[src/rtl/ex_wb_register_pkg.sv]
// ---------------------------------------------------------------------------
// ex_wb_register_pkg
// Shared definitions for the execute/writeback pipeline register:
//   - wb_state_t : register occupancy state (EMPTY / FULL / STORE_WAIT)
//   - CLS_*      : one-hot instruction class selects, bit order
//                  {store, branch, writeback} as used by the output router
//   - default widths for the register and its store wait
// ---------------------------------------------------------------------------
package ex_wb_register_pkg;

    localparam int DATA_W_DEF   = 32;
    localparam int REG_AW_DEF   = 5;
    localparam int RAM_WAIT_DEF = 1;

    typedef enum logic [1:0] {
        EMPTY      = 2'b00,
        FULL       = 2'b01,
        STORE_WAIT = 2'b10
    } wb_state_t;

    localparam logic [2:0] CLS_STORE  = 3'b100;
    localparam logic [2:0] CLS_BRANCH = 3'b010;
    localparam logic [2:0] CLS_WB     = 3'b001;

    // A class is legal only when exactly one of the three flags is set.
    function automatic logic cls_one_hot(input logic [2:0] cls);
        return (cls == CLS_STORE) || (cls == CLS_BRANCH) || (cls == CLS_WB);
    endfunction

endpackage

[src/rtl/ex_wb_register_store_wait_counter.sv]
// ---------------------------------------------------------------------------
// store_wait_counter
// 4-bit down-counter that times how long a store stays in the
// execute/writeback register.
//   clk, rst_n : clock, asynchronous active-low reset (count returns to 0)
//   load       : load load_val (takes priority over dec)
//   load_val   : remaining extra cycles minus one
//   dec        : decrement by one, saturating at zero
//   zero       : count is zero; the store is in its last waiting cycle
// ---------------------------------------------------------------------------
module store_wait_counter (
    input  logic       clk,
    input  logic       rst_n,
    input  logic       load,
    input  logic [3:0] load_val,
    input  logic       dec,
    output logic       zero
);

    logic [3:0] cnt;

    always_ff @(posedge clk or negedge rst_n) begin
        if (!rst_n) begin
            cnt <= 4'd0;
        end else if (load) begin
            cnt <= load_val;
        end else if (dec && (cnt != 4'd0)) begin
            cnt <= cnt - 4'd1;
        end
    end

    assign zero = (cnt == 4'd0);

endmodule

[src/rtl/ex_wb_register.sv]
// ---------------------------------------------------------------------------
// ex_wb_register
// Pipeline register between execute and writeback. Captures the ALU result,
// destination GPR, RAM address and one-hot class every cycle, holds stores
// for RAM_WAIT extra cycles while stalling execute, and inserts bubbles on
// flush, idle input or an illegal (non one-hot) class.
//   clk, rst_n              : clock, asynchronous active-low reset
//   in_valid                : execute stage holds a real instruction
//   in_store/branch/writeback : instruction class (legal when one-hot)
//   in_result, in_dst, in_ramaddr : instruction payload
//   flush                   : branch flush, turns the capture into a bubble
//   ex_stall                : hold execute and earlier stages
//   wb_valid, wb_store/branch/writeback, wb_result, wb_dst, wb_ramaddr
//                           : registered contents (bubble fields are 0)
//   gpr_we, ram_we, pc_load : write/load enables decoded from the contents
//   illegal_op              : sticky, set by an illegal class, reset only
// ---------------------------------------------------------------------------
module ex_wb_register
    import ex_wb_register_pkg::*;
#(
    parameter int DATA_W   = DATA_W_DEF,
    parameter int REG_AW   = REG_AW_DEF,
    parameter int RAM_WAIT = RAM_WAIT_DEF
) (
    input  logic              clk,
    input  logic              rst_n,
    input  logic              in_valid,
    input  logic              in_store,
    input  logic              in_branch,
    input  logic              in_writeback,
    input  logic [DATA_W-1:0] in_result,
    input  logic [REG_AW-1:0] in_dst,
    input  logic [DATA_W-1:0] in_ramaddr,
    input  logic              flush,
    output logic              ex_stall,
    output logic              wb_valid,
    output logic              wb_store,
    output logic              wb_branch,
    output logic              wb_writeback,
    output logic [DATA_W-1:0] wb_result,
    output logic [REG_AW-1:0] wb_dst,
    output logic [DATA_W-1:0] wb_ramaddr,
    output logic              gpr_we,
    output logic              ram_we,
    output logic              pc_load,
    output logic              illegal_op
);

    localparam logic       HAS_WAIT  = (RAM_WAIT > 0);
    localparam logic [3:0] WAIT_LOAD = HAS_WAIT ? 4'(RAM_WAIT - 1) : 4'd0;

    wb_state_t   state;
    wb_state_t   state_nxt;
    logic [2:0]  wb_cls;
    logic [2:0]  in_cls;
    logic        capture_en;
    logic        take;
    logic        bad_cls;
    logic        cnt_load;
    logic        cnt_zero;

    assign in_cls     = {in_store, in_branch, in_writeback};
    // Inputs are only looked at when no store is draining; flush beats in_valid.
    assign capture_en = (state != STORE_WAIT);
    assign take       = capture_en && !flush && in_valid && cls_one_hot(in_cls);
    assign bad_cls    = capture_en && !flush && in_valid && !cls_one_hot(in_cls);
    assign cnt_load   = take && in_store && HAS_WAIT;

    store_wait_counter u_wait (
        .clk      (clk),
        .rst_n    (rst_n),
        .load     (cnt_load),
        .load_val (WAIT_LOAD),
        .dec      (state == STORE_WAIT),
        .zero     (cnt_zero)
    );

    // State register
    always_ff @(posedge clk or negedge rst_n) begin
        if (!rst_n) begin
            state <= EMPTY;
        end else begin
            state <= state_nxt;
        end
    end

    // Next-state logic
    always_comb begin
        state_nxt = state;
        case (state)
            EMPTY, FULL: begin
                if (take) begin
                    state_nxt = (in_store && HAS_WAIT) ? STORE_WAIT : FULL;
                end else begin
                    state_nxt = EMPTY;
                end
            end
            // The store keeps its slot for one more cycle in FULL after the
            // counter expires, giving RAM_WAIT+1 cycles of occupancy.
            STORE_WAIT: begin
                if (cnt_zero) begin
                    state_nxt = FULL;
                end
            end
            default: state_nxt = EMPTY;
        endcase
    end

    // Register contents: frozen while a store drains, bubble fields are 0
    always_ff @(posedge clk or negedge rst_n) begin
        if (!rst_n) begin
            wb_valid   <= 1'b0;
            wb_cls     <= 3'b000;
            wb_result  <= '0;
            wb_dst     <= '0;
            wb_ramaddr <= '0;
        end else if (capture_en) begin
            if (take) begin
                wb_valid   <= 1'b1;
                wb_cls     <= in_cls;
                wb_result  <= in_result;
                wb_dst     <= in_dst;
                wb_ramaddr <= in_ramaddr;
            end else begin
                wb_valid   <= 1'b0;
                wb_cls     <= 3'b000;
                wb_result  <= '0;
                wb_dst     <= '0;
                wb_ramaddr <= '0;
            end
        end
    end

    always_ff @(posedge clk or negedge rst_n) begin
        if (!rst_n) begin
            illegal_op <= 1'b0;
        end else if (bad_cls) begin
            illegal_op <= 1'b1;
        end
    end

    // Output decode from registered state only
    always_comb begin
        wb_store     = wb_cls[2];
        wb_branch    = wb_cls[1];
        wb_writeback = wb_cls[0];
        gpr_we       = wb_valid & wb_cls[0];
        ram_we       = wb_valid & wb_cls[2];
        pc_load      = wb_valid & wb_cls[1];
        ex_stall     = (state == STORE_WAIT);
    end

endmodule

[config.mk]
export PLATFORM = asap7
export DESIGN_NAME = ex_wb_register
export DESIGN_NICKNAME = d
export VERILOG_FILES = /design/src/rtl/ex_wb_register_pkg.sv /design/src/rtl/ex_wb_register_store_wait_counter.sv /design/src/rtl/ex_wb_register.sv
export SDC_FILE = /design/constraint.sdc
export NUM_CORES = 1
export LEC_CHECK = 0
export BUFFER_PORTS_ARGS = -buffer_cell BUFx2_ASAP7_75t_R
export CORE_ASPECT_RATIO = 1.2
export CORE_MARGIN = 1
export CORE_UTILIZATION = 30
export CORNER = BC
export DETAILED_ROUTE_END_ITERATION = 10
export HOLD_SLACK_MARGIN = 6.0
export PLACE_DENSITY = 0.65
export SYNTH_ARGS = -nofsm -noshare
export SYNTH_HDL_FRONTEND = slang
export SYNTH_SLANG_ARGS = --single-unit
export TNS_END_PERCENT = 20
[constraint.sdc]
# times in ps, capacitances in fF
create_clock -name clk -period 380 [get_ports clk]
set_clock_uncertainty 20 [all_clocks]
set_input_delay 57 -clock clk [delete_from_list [all_inputs] [get_ports clk]]
set_output_delay 57 -clock clk [all_outputs]
set_load 0.5 [all_outputs]
==> impl_metrics.env, run 1 <==
export IMPL_grt_pass1_wl_mm=1.90
export IMPL_worstPathMaxFanout=15
export IMPL_async_flop_share=1.00
export IMPL_finalNetCount=658
export IMPL_peakVddDrop_uv=2230
export IMPL_m3WireLength_um=569
export IMPL_cp_end_kind="output port"
export IMPL_avgSynthCellArea_um2=0.167
export IMPL_vias=4054
export IMPL_num_io_pins=154
export IMPL_route_m4_wl_um=143
export IMPL_clk_pin_slew_ps=18
export IMPL_die_w_um=13.5
export IMPL_gp_congestion=0.545
export IMPL_whs_ps=9.46
export IMPL_grt_pass1_vias=4116
export IMPL_fp_dieH_um=15.9
export IMPL_slew_viol_final=0
export IMPL_drv_cap=0
export IMPL_grt_ovfl_total=0
export IMPL_synth_warnings=1
export IMPL_wl_m2_um=404
export IMPL_cts_resized_gates=0
export IMPL_final_cells=689
export IMPL_area_growth_pct=46.8
export IMPL_clock_path_buffers=2
export IMPL_worst_setup_path_type="reg -> out"
export IMPL_hp_start="in_store"
export IMPL_rows=51
export IMPL_cts_root_buf="BUFx4"
export IMPL_nFillCells=787
export IMPL_leakage_uw=0.0297
export IMPL_setup_tns_ps=0
export IMPL_dpl_cell_count=601
export IMPL_firstDrtPassIters=4
export IMPL_arrival_ps=172
export IMPL_fin_crit_sh=0.655
export IMPL_outcome="finished, final reports clean"
export IMPL_worst_pin_slew_ps=140
export IMPL_portBuffers=153
export IMPL_clk_latency_ps=47
export IMPL_drt_iter0_markers=105
export IMPL_worstPathRequired_ps=303
export IMPL_p_per_area_nw_per_um2=9060
export IMPL_synth_cell_types=24
export IMPL_drt_wl_total_mm=1.20
export IMPL_critPathLaunchType="flip-flop"
export IMPL_postRouteAntennaNets=0
export IMPL_ctsHoldBuffers=71
export IMPL_min_path_type="in -> reg"
export IMPL_initial_utilization=0.303
export IMPL_fin_crit_ps=249
export IMPL_top_layer="M5"
export IMPL_ys_ff_latch=80
export IMPL_cts_buffers=9
export IMPL_fmax_mhz=4020
export IMPL_antennaDiodeCount=0
export IMPL_rsz0062_at_grt="false"
export IMPL_grt_max_degree=69
export IMPL_cp_startpoint="state[1]"
export IMPL_grt_usage=0.0700
export IMPL_htree_levels=3
export IMPL_via_per_inst=5.88
export IMPL_coreArea_um2=158
export IMPL_finalSetupViolations=0
export IMPL_synth_area_um2=48.0
export IMPL_drive_above_1_share=0.433
export IMPL_drc_errors=0
export IMPL_dpl_hpwl_um=839
export IMPL_postSynthCellCount=288
export IMPL_wl_per_cell_um=1.73
export IMPL_die_area_um2=215
export IMPL_relSlewSlack=0.561
export IMPL_hold_viol_final=0
export IMPL_ys_seq_area_frac=0.632
export IMPL_synthFlopType="DFFASRHQNx1"
export IMPL_cts_tree="built"
export IMPL_cts_setup_buffers=0
export IMPL_clock_sinks=80
export IMPL_r2r_setup_slack_ps=133
export IMPL_rr_startpoint="state[1]"
[cells in the final DEF, fill, tap and decap left out]
master       count
INVx1           80
AND3x1           1
AO21x1           1
BUFx3            3
AND4x1           3
INVx3            1
OA22x2           2
NAND2x2          1
BUFx4            9
INVx4            3
BUFx2          227
OAI21x1          1
XOR2x1           1
NAND2x1          2
AND2x2           1
OR4x2            1
BUFx6f           1
OR3x1            2
AOI21x1          2
DFFASRHQNx1     80
NOR2x1           5
AO32x1          74
OA211x2          2
AOI211x1         1
BUFx12           1
AND2x4           1
OA21x2           1
TIEHIx1         80
[synth_stat cells, types with 2 or more instances]
cell type    number  area, um2
DFFASRHQNx1      80       30.3
INVx1            80       3.50
AO32x1           74       8.63
BUFx2            16       1.17
BUFx6f            8       1.17
NOR2x1            5      0.437
AND4x1            3      0.306
AOI21x1           2      0.233
NAND2x1           2      0.175
OA211x2           2      0.233
OA22x2            2      0.292
OR3x1             2      0.175
[power by group]
part	internal, uW	switching (uW)	leakage (uW)	total, uW
registers	238	18.0	0.00821	256
logic	83.3	99.8	0.0202	183
clock network	87.1	112	0.00124	199
[worst paths after layout]
check | end | cells past startpoint
setup / recovery | ex_stall | 2
hold / removal | u_wait.cnt[3] | 2
setup reg to reg | wb_result[17] | 3
hold reg to reg | illegal_op | 1
max in group asynchronous | wb_cls[1] | 3
min in group asynchronous | wb_ramaddr[24] | 2
[metal layers]
layer / vias to the layer above / GRT usage
M1: 1516 / -
M2: 2154 / 0.133
M3: 291 / 0.140
M4: 93 / 0.0360
M5: 0 / 0.0360
M6: 0 / 0
M7: - / 0
[worst max-delay path, stage by stage, from the launching register on]
cell and delay, ps:
DFFASRHQNx1 57, NOR2x1 40, BUFx2 25
[cell type report]
class                      count  area, um2  area share
clock inverter                 4      0.335     0.00476
sequential                    80       30.3       0.430
tie                           80       3.50      0.0497
multi-input combinational    102       11.7       0.166
inverter                      80       3.50      0.0497
clock buffer                  12       1.30      0.0184
tap                          102       2.97      0.0422
timing repair buffer         229       16.8       0.239
[registers in the layout (all words and copies together), names as in the netlist]
signal / count
wb_valid: 1
wb_dst: 5
wb_ramaddr: 32
illegal_op: 1
wb_result: 32
wb_cls: 3
state: 2
u_wait.cnt: 4
[logic make-up after synthesis]
group / count (synthesis) / synth area share
other: 1 / 0.000911
AO/OA/AOI/OAI: 84 / 0.206
buffers and inverters: 105 / 0.123
XOR/XNOR: 1 / 0.00364
flip-flops: 80 / 0.632
AND/OR/NAND/NOR: 17 / 0.0349
[metrics by stage]
stage               power (uW)  area (um2)  setup WS, ps  utilization
floorplan                  381        51.5           181            -
global placement           426        63.6           127        0.401
detailed placement         429        63.6           123        0.401
CTS                        644        70.4           131        0.444
global route               665        70.5           123        0.445
finish                     638        70.5           131        0.445
Power figures use the tool's default switching activity.
==> run 2, diff against run 1 <==
Settings changed: PLACE_DENSITY 0.65 to 0.67.
Clock period 380 ps to 225 ps, I/O delays scaled along.
==> run 2 against run 1 <==
Utilization grew 7.3 points; cell area grew 16%; via count grew 21%; clock power grew 68%; critical path depth grew 1; sequential power grew 69%; clock-buffer cell count grew 2; critical endpoint unchanged.
==> impl_metrics.env, run 2 (synthesis gave the netlist of run 1 again) <==
export IMPL_outcome="finished, final reports clean"
export IMPL_drive_above_1_share=0.552
export IMPL_antennaDiodeCount=0
export IMPL_cp_end_kind="output port"
export IMPL_fmax_mhz=4680
export IMPL_worstPathRequired_ps=171
export IMPL_grt_ovfl_total=0
export IMPL_portBuffers=153
export IMPL_setup_tns_ps=0
export IMPL_final_common_cell="BUFx2"
export IMPL_via_per_inst=5.79
export IMPL_arrival_ps=160
export IMPL_worstPathMaxFanout=13
export IMPL_gp_congestion=0.552
export IMPL_finalNetCount=817
export IMPL_drt_wl_total_mm=1.44
export IMPL_cts_root_buf="BUFx4"
export IMPL_cts_tree="built"
export IMPL_switching_share=0.342
export IMPL_worst_setup_path_type="reg -> out"
export IMPL_pwr_share_clk=0.288
export IMPL_seqPwrFrac=0.374
export IMPL_rows=51
export IMPL_place_area_um2=64.2
export IMPL_clock_sinks=80
export IMPL_min_path_type="in -> reg"
export IMPL_slew_viol_final=0
export IMPL_crit_slowest_cell="DFFASRHQNx1"
export IMPL_grt_pass1_wl_mm=2.11
export IMPL_nFillCells=737
export IMPL_num_io_pins=154
export IMPL_p_sw_uw=396
export IMPL_rsz0062_at_grt="false"
export IMPL_hold_viol_final=0
export IMPL_whs_ps=9.79
export IMPL_max_stage_delay_ps=54
export IMPL_leakage_uw=0.0382
export IMPL_drv_cap=0
export IMPL_clk_pin_slew_ps=17
export IMPL_postRouteAntennaNets=0
export IMPL_wl_per_cell_um=1.71
export IMPL_intPower_uw=763
export IMPL_fin_crit_ps=214
export IMPL_cts_buffers=9
export IMPL_die_area_um2=215
export IMPL_dpl_hpwl_um=886
export IMPL_reg_top3="wb_ramaddr (32), wb_result (32), wb_dst (5)"
export IMPL_combPwrFrac=0.338
export IMPL_final_cell_mix="BUFx2, INVx1, DFFASRHQNx1, TIEHIx1, AO32x1"
export IMPL_path_buf_inv=2
export IMPL_clk_latency_ps=47
export IMPL_finalSetupViolations=0
export IMPL_fp_dieH_um=15.9
export IMPL_post_place_ws_ps=26.6
export IMPL_fin_area_um2=82.1
export IMPL_clock_path_buffers=2
export IMPL_grt_max_degree=54
export IMPL_critical_path_top_delay_family="flip-flops"
export IMPL_critPathLaunchType="flip-flop"
export IMPL_htree_levels=3
export IMPL_vias=4900
export IMPL_peakVddDrop_uv=4020
export IMPL_grt_usage=0.0781
export IMPL_drc_errors=0
export IMPL_p_per_area_nw_per_um2=14100
export IMPL_initial_utilization=0.303
export IMPL_firstDrtPassIters=4
export IMPL_drt_iter0_markers=187
export IMPL_fin_crit_sh=0.950
export IMPL_grt_pass1_vias=4408
export IMPL_cp_cell_sequence="NOR2x1 -> BUFx3 -> BUFx2"
export IMPL_die_w_um=13.5
export IMPL_timing_final_ws_setup_ps=11.3
export IMPL_relSlewSlack=0.716
export IMPL_coreArea_um2=158
export IMPL_worst_pin_slew_ps=90.8
export IMPL_area_growth_pct=71.0
==> run 2: cell types whose count changed in the layout (fill, tap and decap cells not counted) <==
cell	delta
BUFx8	+1
BUFx2	+152
BUFx3	+8
INVx3	-1
INVx4	-3
==> run 2: path summary, 6_finish.rpt <==
path | startpoint | endpoint | slack (ps) | cells after the start
min | in_valid | illegal_op | 10 | 6
max in group asynchronous | rst_n | wb_result[0] | 111 | 7
max | state[1] | ex_stall | 11 | 3
max reg2reg | state[1] | wb_result[14] | 18 | 4
min reg2reg | u_wait.cnt[3] | u_wait.cnt[3] | 23 | 1
min in group asynchronous | rst_n | wb_ramaddr[8] | 16 | 6
==> run 2: what timing repair did <==
action                     in CTS  in global routing
resized for setup               0                  0
hold endpoints to repair      158                 38
hold buffers                  125                 98
setup endpoints to repair       0                  1
setup buffers                   0                  1
==> run 2: area by class of cell <==
cell class	instances	area, um2	share of cell area
Inverter	80	3.50	0.0426
Multi-Input combinational cell	102	11.7	0.143
Sequential cell	80	30.3	0.369
Clock buffer	14	1.55	0.0188
Tap cell	102	2.97	0.0362
Tie cell	80	3.50	0.0426
Timing Repair Buffer	388	28.5	0.347
==> run 2: worst reg2reg max path, stage delays in order, from the launching register on <==
cell and delay (ps):
DFFASRHQNx1 54, OA211x2 47, BUFx3 33, AO32x1 27
BUFx2 14
==> run 2: layer usage <==
layer / routed length, um / vias to the layer above / GRT usage
M1: - / 1831 / -
M7: 0 / - / 0
M5: 71 / 3 / 0.0336
M6: 2 / 2 / 0
M2: 446 / 2581 / 0.156
M4: 175 / 86 / 0.0394
M3: 747 / 397 / 0.156
==> run 2: power by group through the flow <==
stage / Clock [uW] / Combinational (uW) / Sequential, uW
floorplan: 0 / 205 / 439
global placement: 0 / 290 / 442
detailed placement: 0 / 294 / 443
CTS: 340 / 345 / 433
global route: 356 / 412 / 435
finish: 334 / 392 / 433
==> run 2: metrics by stage <==
stage                     total power, uW  cells   util
final                                1160    846  0.518
after global placement                732    608  0.405
after global routing                 1200    846  0.518
after detailed placement              737    608  0.405
after floorplan                       644    367      -
after CTS                            1120    747  0.473
==> run 3, diff against run 2 <==
Settings changed: BUFFER_PORTS_ARGS -buffer_cell BUFx2_ASAP7_75t_R to -buffer_cell BUFx4_ASAP7_75t_R, REMOVE_ABC_BUFFERS from default to 1.
==> run 3 against run 2 <==
Total power rose by 6.2%; clock-buffer cell count rose by 1; worst setup slack improved by 8.5 ps; combinational power rose by 5.1%; maximum frequency rose by 4.2%; via count fell by 4.6%; critical path depth fell by 1; first-iteration DRC count fell by 37%; non-clock buffer count fell by 34; routed wire length fell by 4.2%; sequential cell count did not move; utilization rose by 1.6 points; critical path type unchanged.
==> impl_metrics.env, run 3 (synthesis gave the netlist of run 1 again) <==
export IMPL_die_area_um2=215
export IMPL_slew_viol_final=0
export IMPL_clock_sinks=80
export IMPL_fin_crit_sh=0.912
export IMPL_drt_iter0_markers=117
export IMPL_firstDrtPassIters=4
export IMPL_htree_levels=3
export IMPL_setup_tns_ps=0
export IMPL_clk_latency_ps=46
export IMPL_antennaDiodeCount=0
export IMPL_cp_cell_sequence="NOR2x1 -> BUFx4"
export IMPL_drt_wl_total_mm=1.38
export IMPL_drv_cap=0
export IMPL_grt_max_degree=47
export IMPL_coreArea_um2=158
export IMPL_min_path_type="in -> reg"
export IMPL_grt_pass1_vias=4398
export IMPL_fin_area_um2=84.6
export IMPL_wl_per_cell_um=1.70
export IMPL_postRouteAntennaNets=0
export IMPL_cts_setup_buffers=0
export IMPL_initial_utilization=0.303
export IMPL_wl_m2_um=412
export IMPL_die_w_um=13.5
export IMPL_finalNetCount=783
export IMPL_clock_path_buffers=2
export IMPL_route_m4_wl_um=134
export IMPL_vias=4673
export IMPL_rows=51
export IMPL_portBuffers=153
export IMPL_fin_util=0.534
export IMPL_dpl_hpwl_um=890
export IMPL_fin_crit_ps=205
export IMPL_fp_dieH_um=15.9
export IMPL_cp_end_kind="output port"
export IMPL_num_io_pins=154
export IMPL_relSlewSlack=0.491
export IMPL_drc_errors=0
export IMPL_worstPathRequired_ps=171
export IMPL_worst_pin_slew_ps=163
export IMPL_cts_root_buf="BUFx4"
export IMPL_cts_tree="built"
export IMPL_reg_top3="wb_ramaddr (32), wb_result (32), wb_dst (5)"
export IMPL_grt_pass1_wl_mm=2.05
export IMPL_area_growth_pct=76.3
export IMPL_leakage_uw=0.0413
export IMPL_outcome="finished, final reports clean"
export IMPL_crit_slowest_cell="DFFASRHQNx1"
export IMPL_cts_buffers=9
export IMPL_arrival_ps=151
export IMPL_timing_final_ws_setup_ps=19.8
export IMPL_critPathLaunchType="flip-flop"
export IMPL_gp_congestion=0.546
export IMPL_final_common_cell="BUFx2"
export IMPL_clk_pin_slew_ps=18
export IMPL_grt_usage=0.0758
export IMPL_p_per_area_nw_per_um2=14600
export IMPL_max_stage_delay_ps=55
export IMPL_m3WireLength_um=748
export IMPL_r2r_setup_slack_ps=29
export IMPL_hold_viol_final=0
export IMPL_worst_setup_path_type="reg -> out"
export IMPL_grt_ovfl_total=0
export IMPL_final_cell_mix="BUFx2, BUFx4, INVx1, DFFASRHQNx1, TIEHIx1"
export IMPL_place_area_um2=68.7
export IMPL_worstPathMaxFanout=6
export IMPL_fmax_mhz=4870
export IMPL_drive_above_1_share=0.532
export IMPL_rsz0062_at_grt="false"
export IMPL_post_place_ws_ps=29.5
export IMPL_peakVddDrop_uv=4440
export IMPL_finalSetupViolations=0
export IMPL_via_per_inst=5.74
==> run 3: cell count changes in the layout (fill, tap and decap cells not counted), sizes merged <==
cell	previous run	this run
BUF	402	369
INV	80	81
==> run 3: layout make-up <==
| class | instances | area (um2) |
|---|---|---|
| repair buffers | 354 | 30.6 |
| fillers | 738 | 73.8 |
| clock inverters | 1 | 0.0729 |
| well taps | 102 | 2.97 |
| multi-input cells | 102 | 11.7 |
| inverters | 80 | 3.50 |
| clock buffers | 15 | 1.88 |
| flip-flops and latches | 80 | 30.3 |
| tie cells | 80 | 3.50 |
==> run 3: layer usage <==
metal,track usage,up-vias,part of all wire
M6,0,0,0
M2,0.140,2443,0.30
M7,0,-,0
M3,0.165,349,0.54
M1,-,1766,-
M5,0.0387,2,0.064
M4,0.0268,113,0.097
==> run 3: stage by stage <==
step,hold slack (ps),power [uW],std cells
after floorplan,-3.15,609,342
after CTS,-16.6,1210,748
after detailed placement,19.7,779,607
after global placement,19.5,775,607
after global routing,5.63,1280,814
final,8.32,1230,814
==> run 3: where the power goes <==
part / switching (uW) / internal [uW] / total (uW)
registers: 29.9 / 402 / 432
clock network: 180 / 208 / 388
logic: 187 / 225 / 412
==> run 3: final timing paths <==
| path | from | cells past startpoint | to |
|---|---|---|---|
| worst min-delay path | in_dst[1] | 4 | wb_dst[1] |
| max in group asynchronous | rst_n | 5 | wb_ramaddr[23] |
| worst max-delay path | state[1] | 2 | ex_stall |
| worst min register to register | u_wait.cnt[3] | 1 | u_wait.cnt[3] |
| worst max register to register | state[1] | 4 | wb_result[16] |
| min in group asynchronous | rst_n | 5 | wb_ramaddr[2] |
==> run 3: repair_timing <==
item                                   CTS  global route
endpoints found under the hold margin  124            50
gates resized for setup                  0             0
hold buffers                           125            66
==> run 3: critical path: cells and delay by family (launching register included) <==
kind	cells	cell delay (ps)
buffers and inverters	1	25
DFF	1	55
and+or+nand+nor	1	24
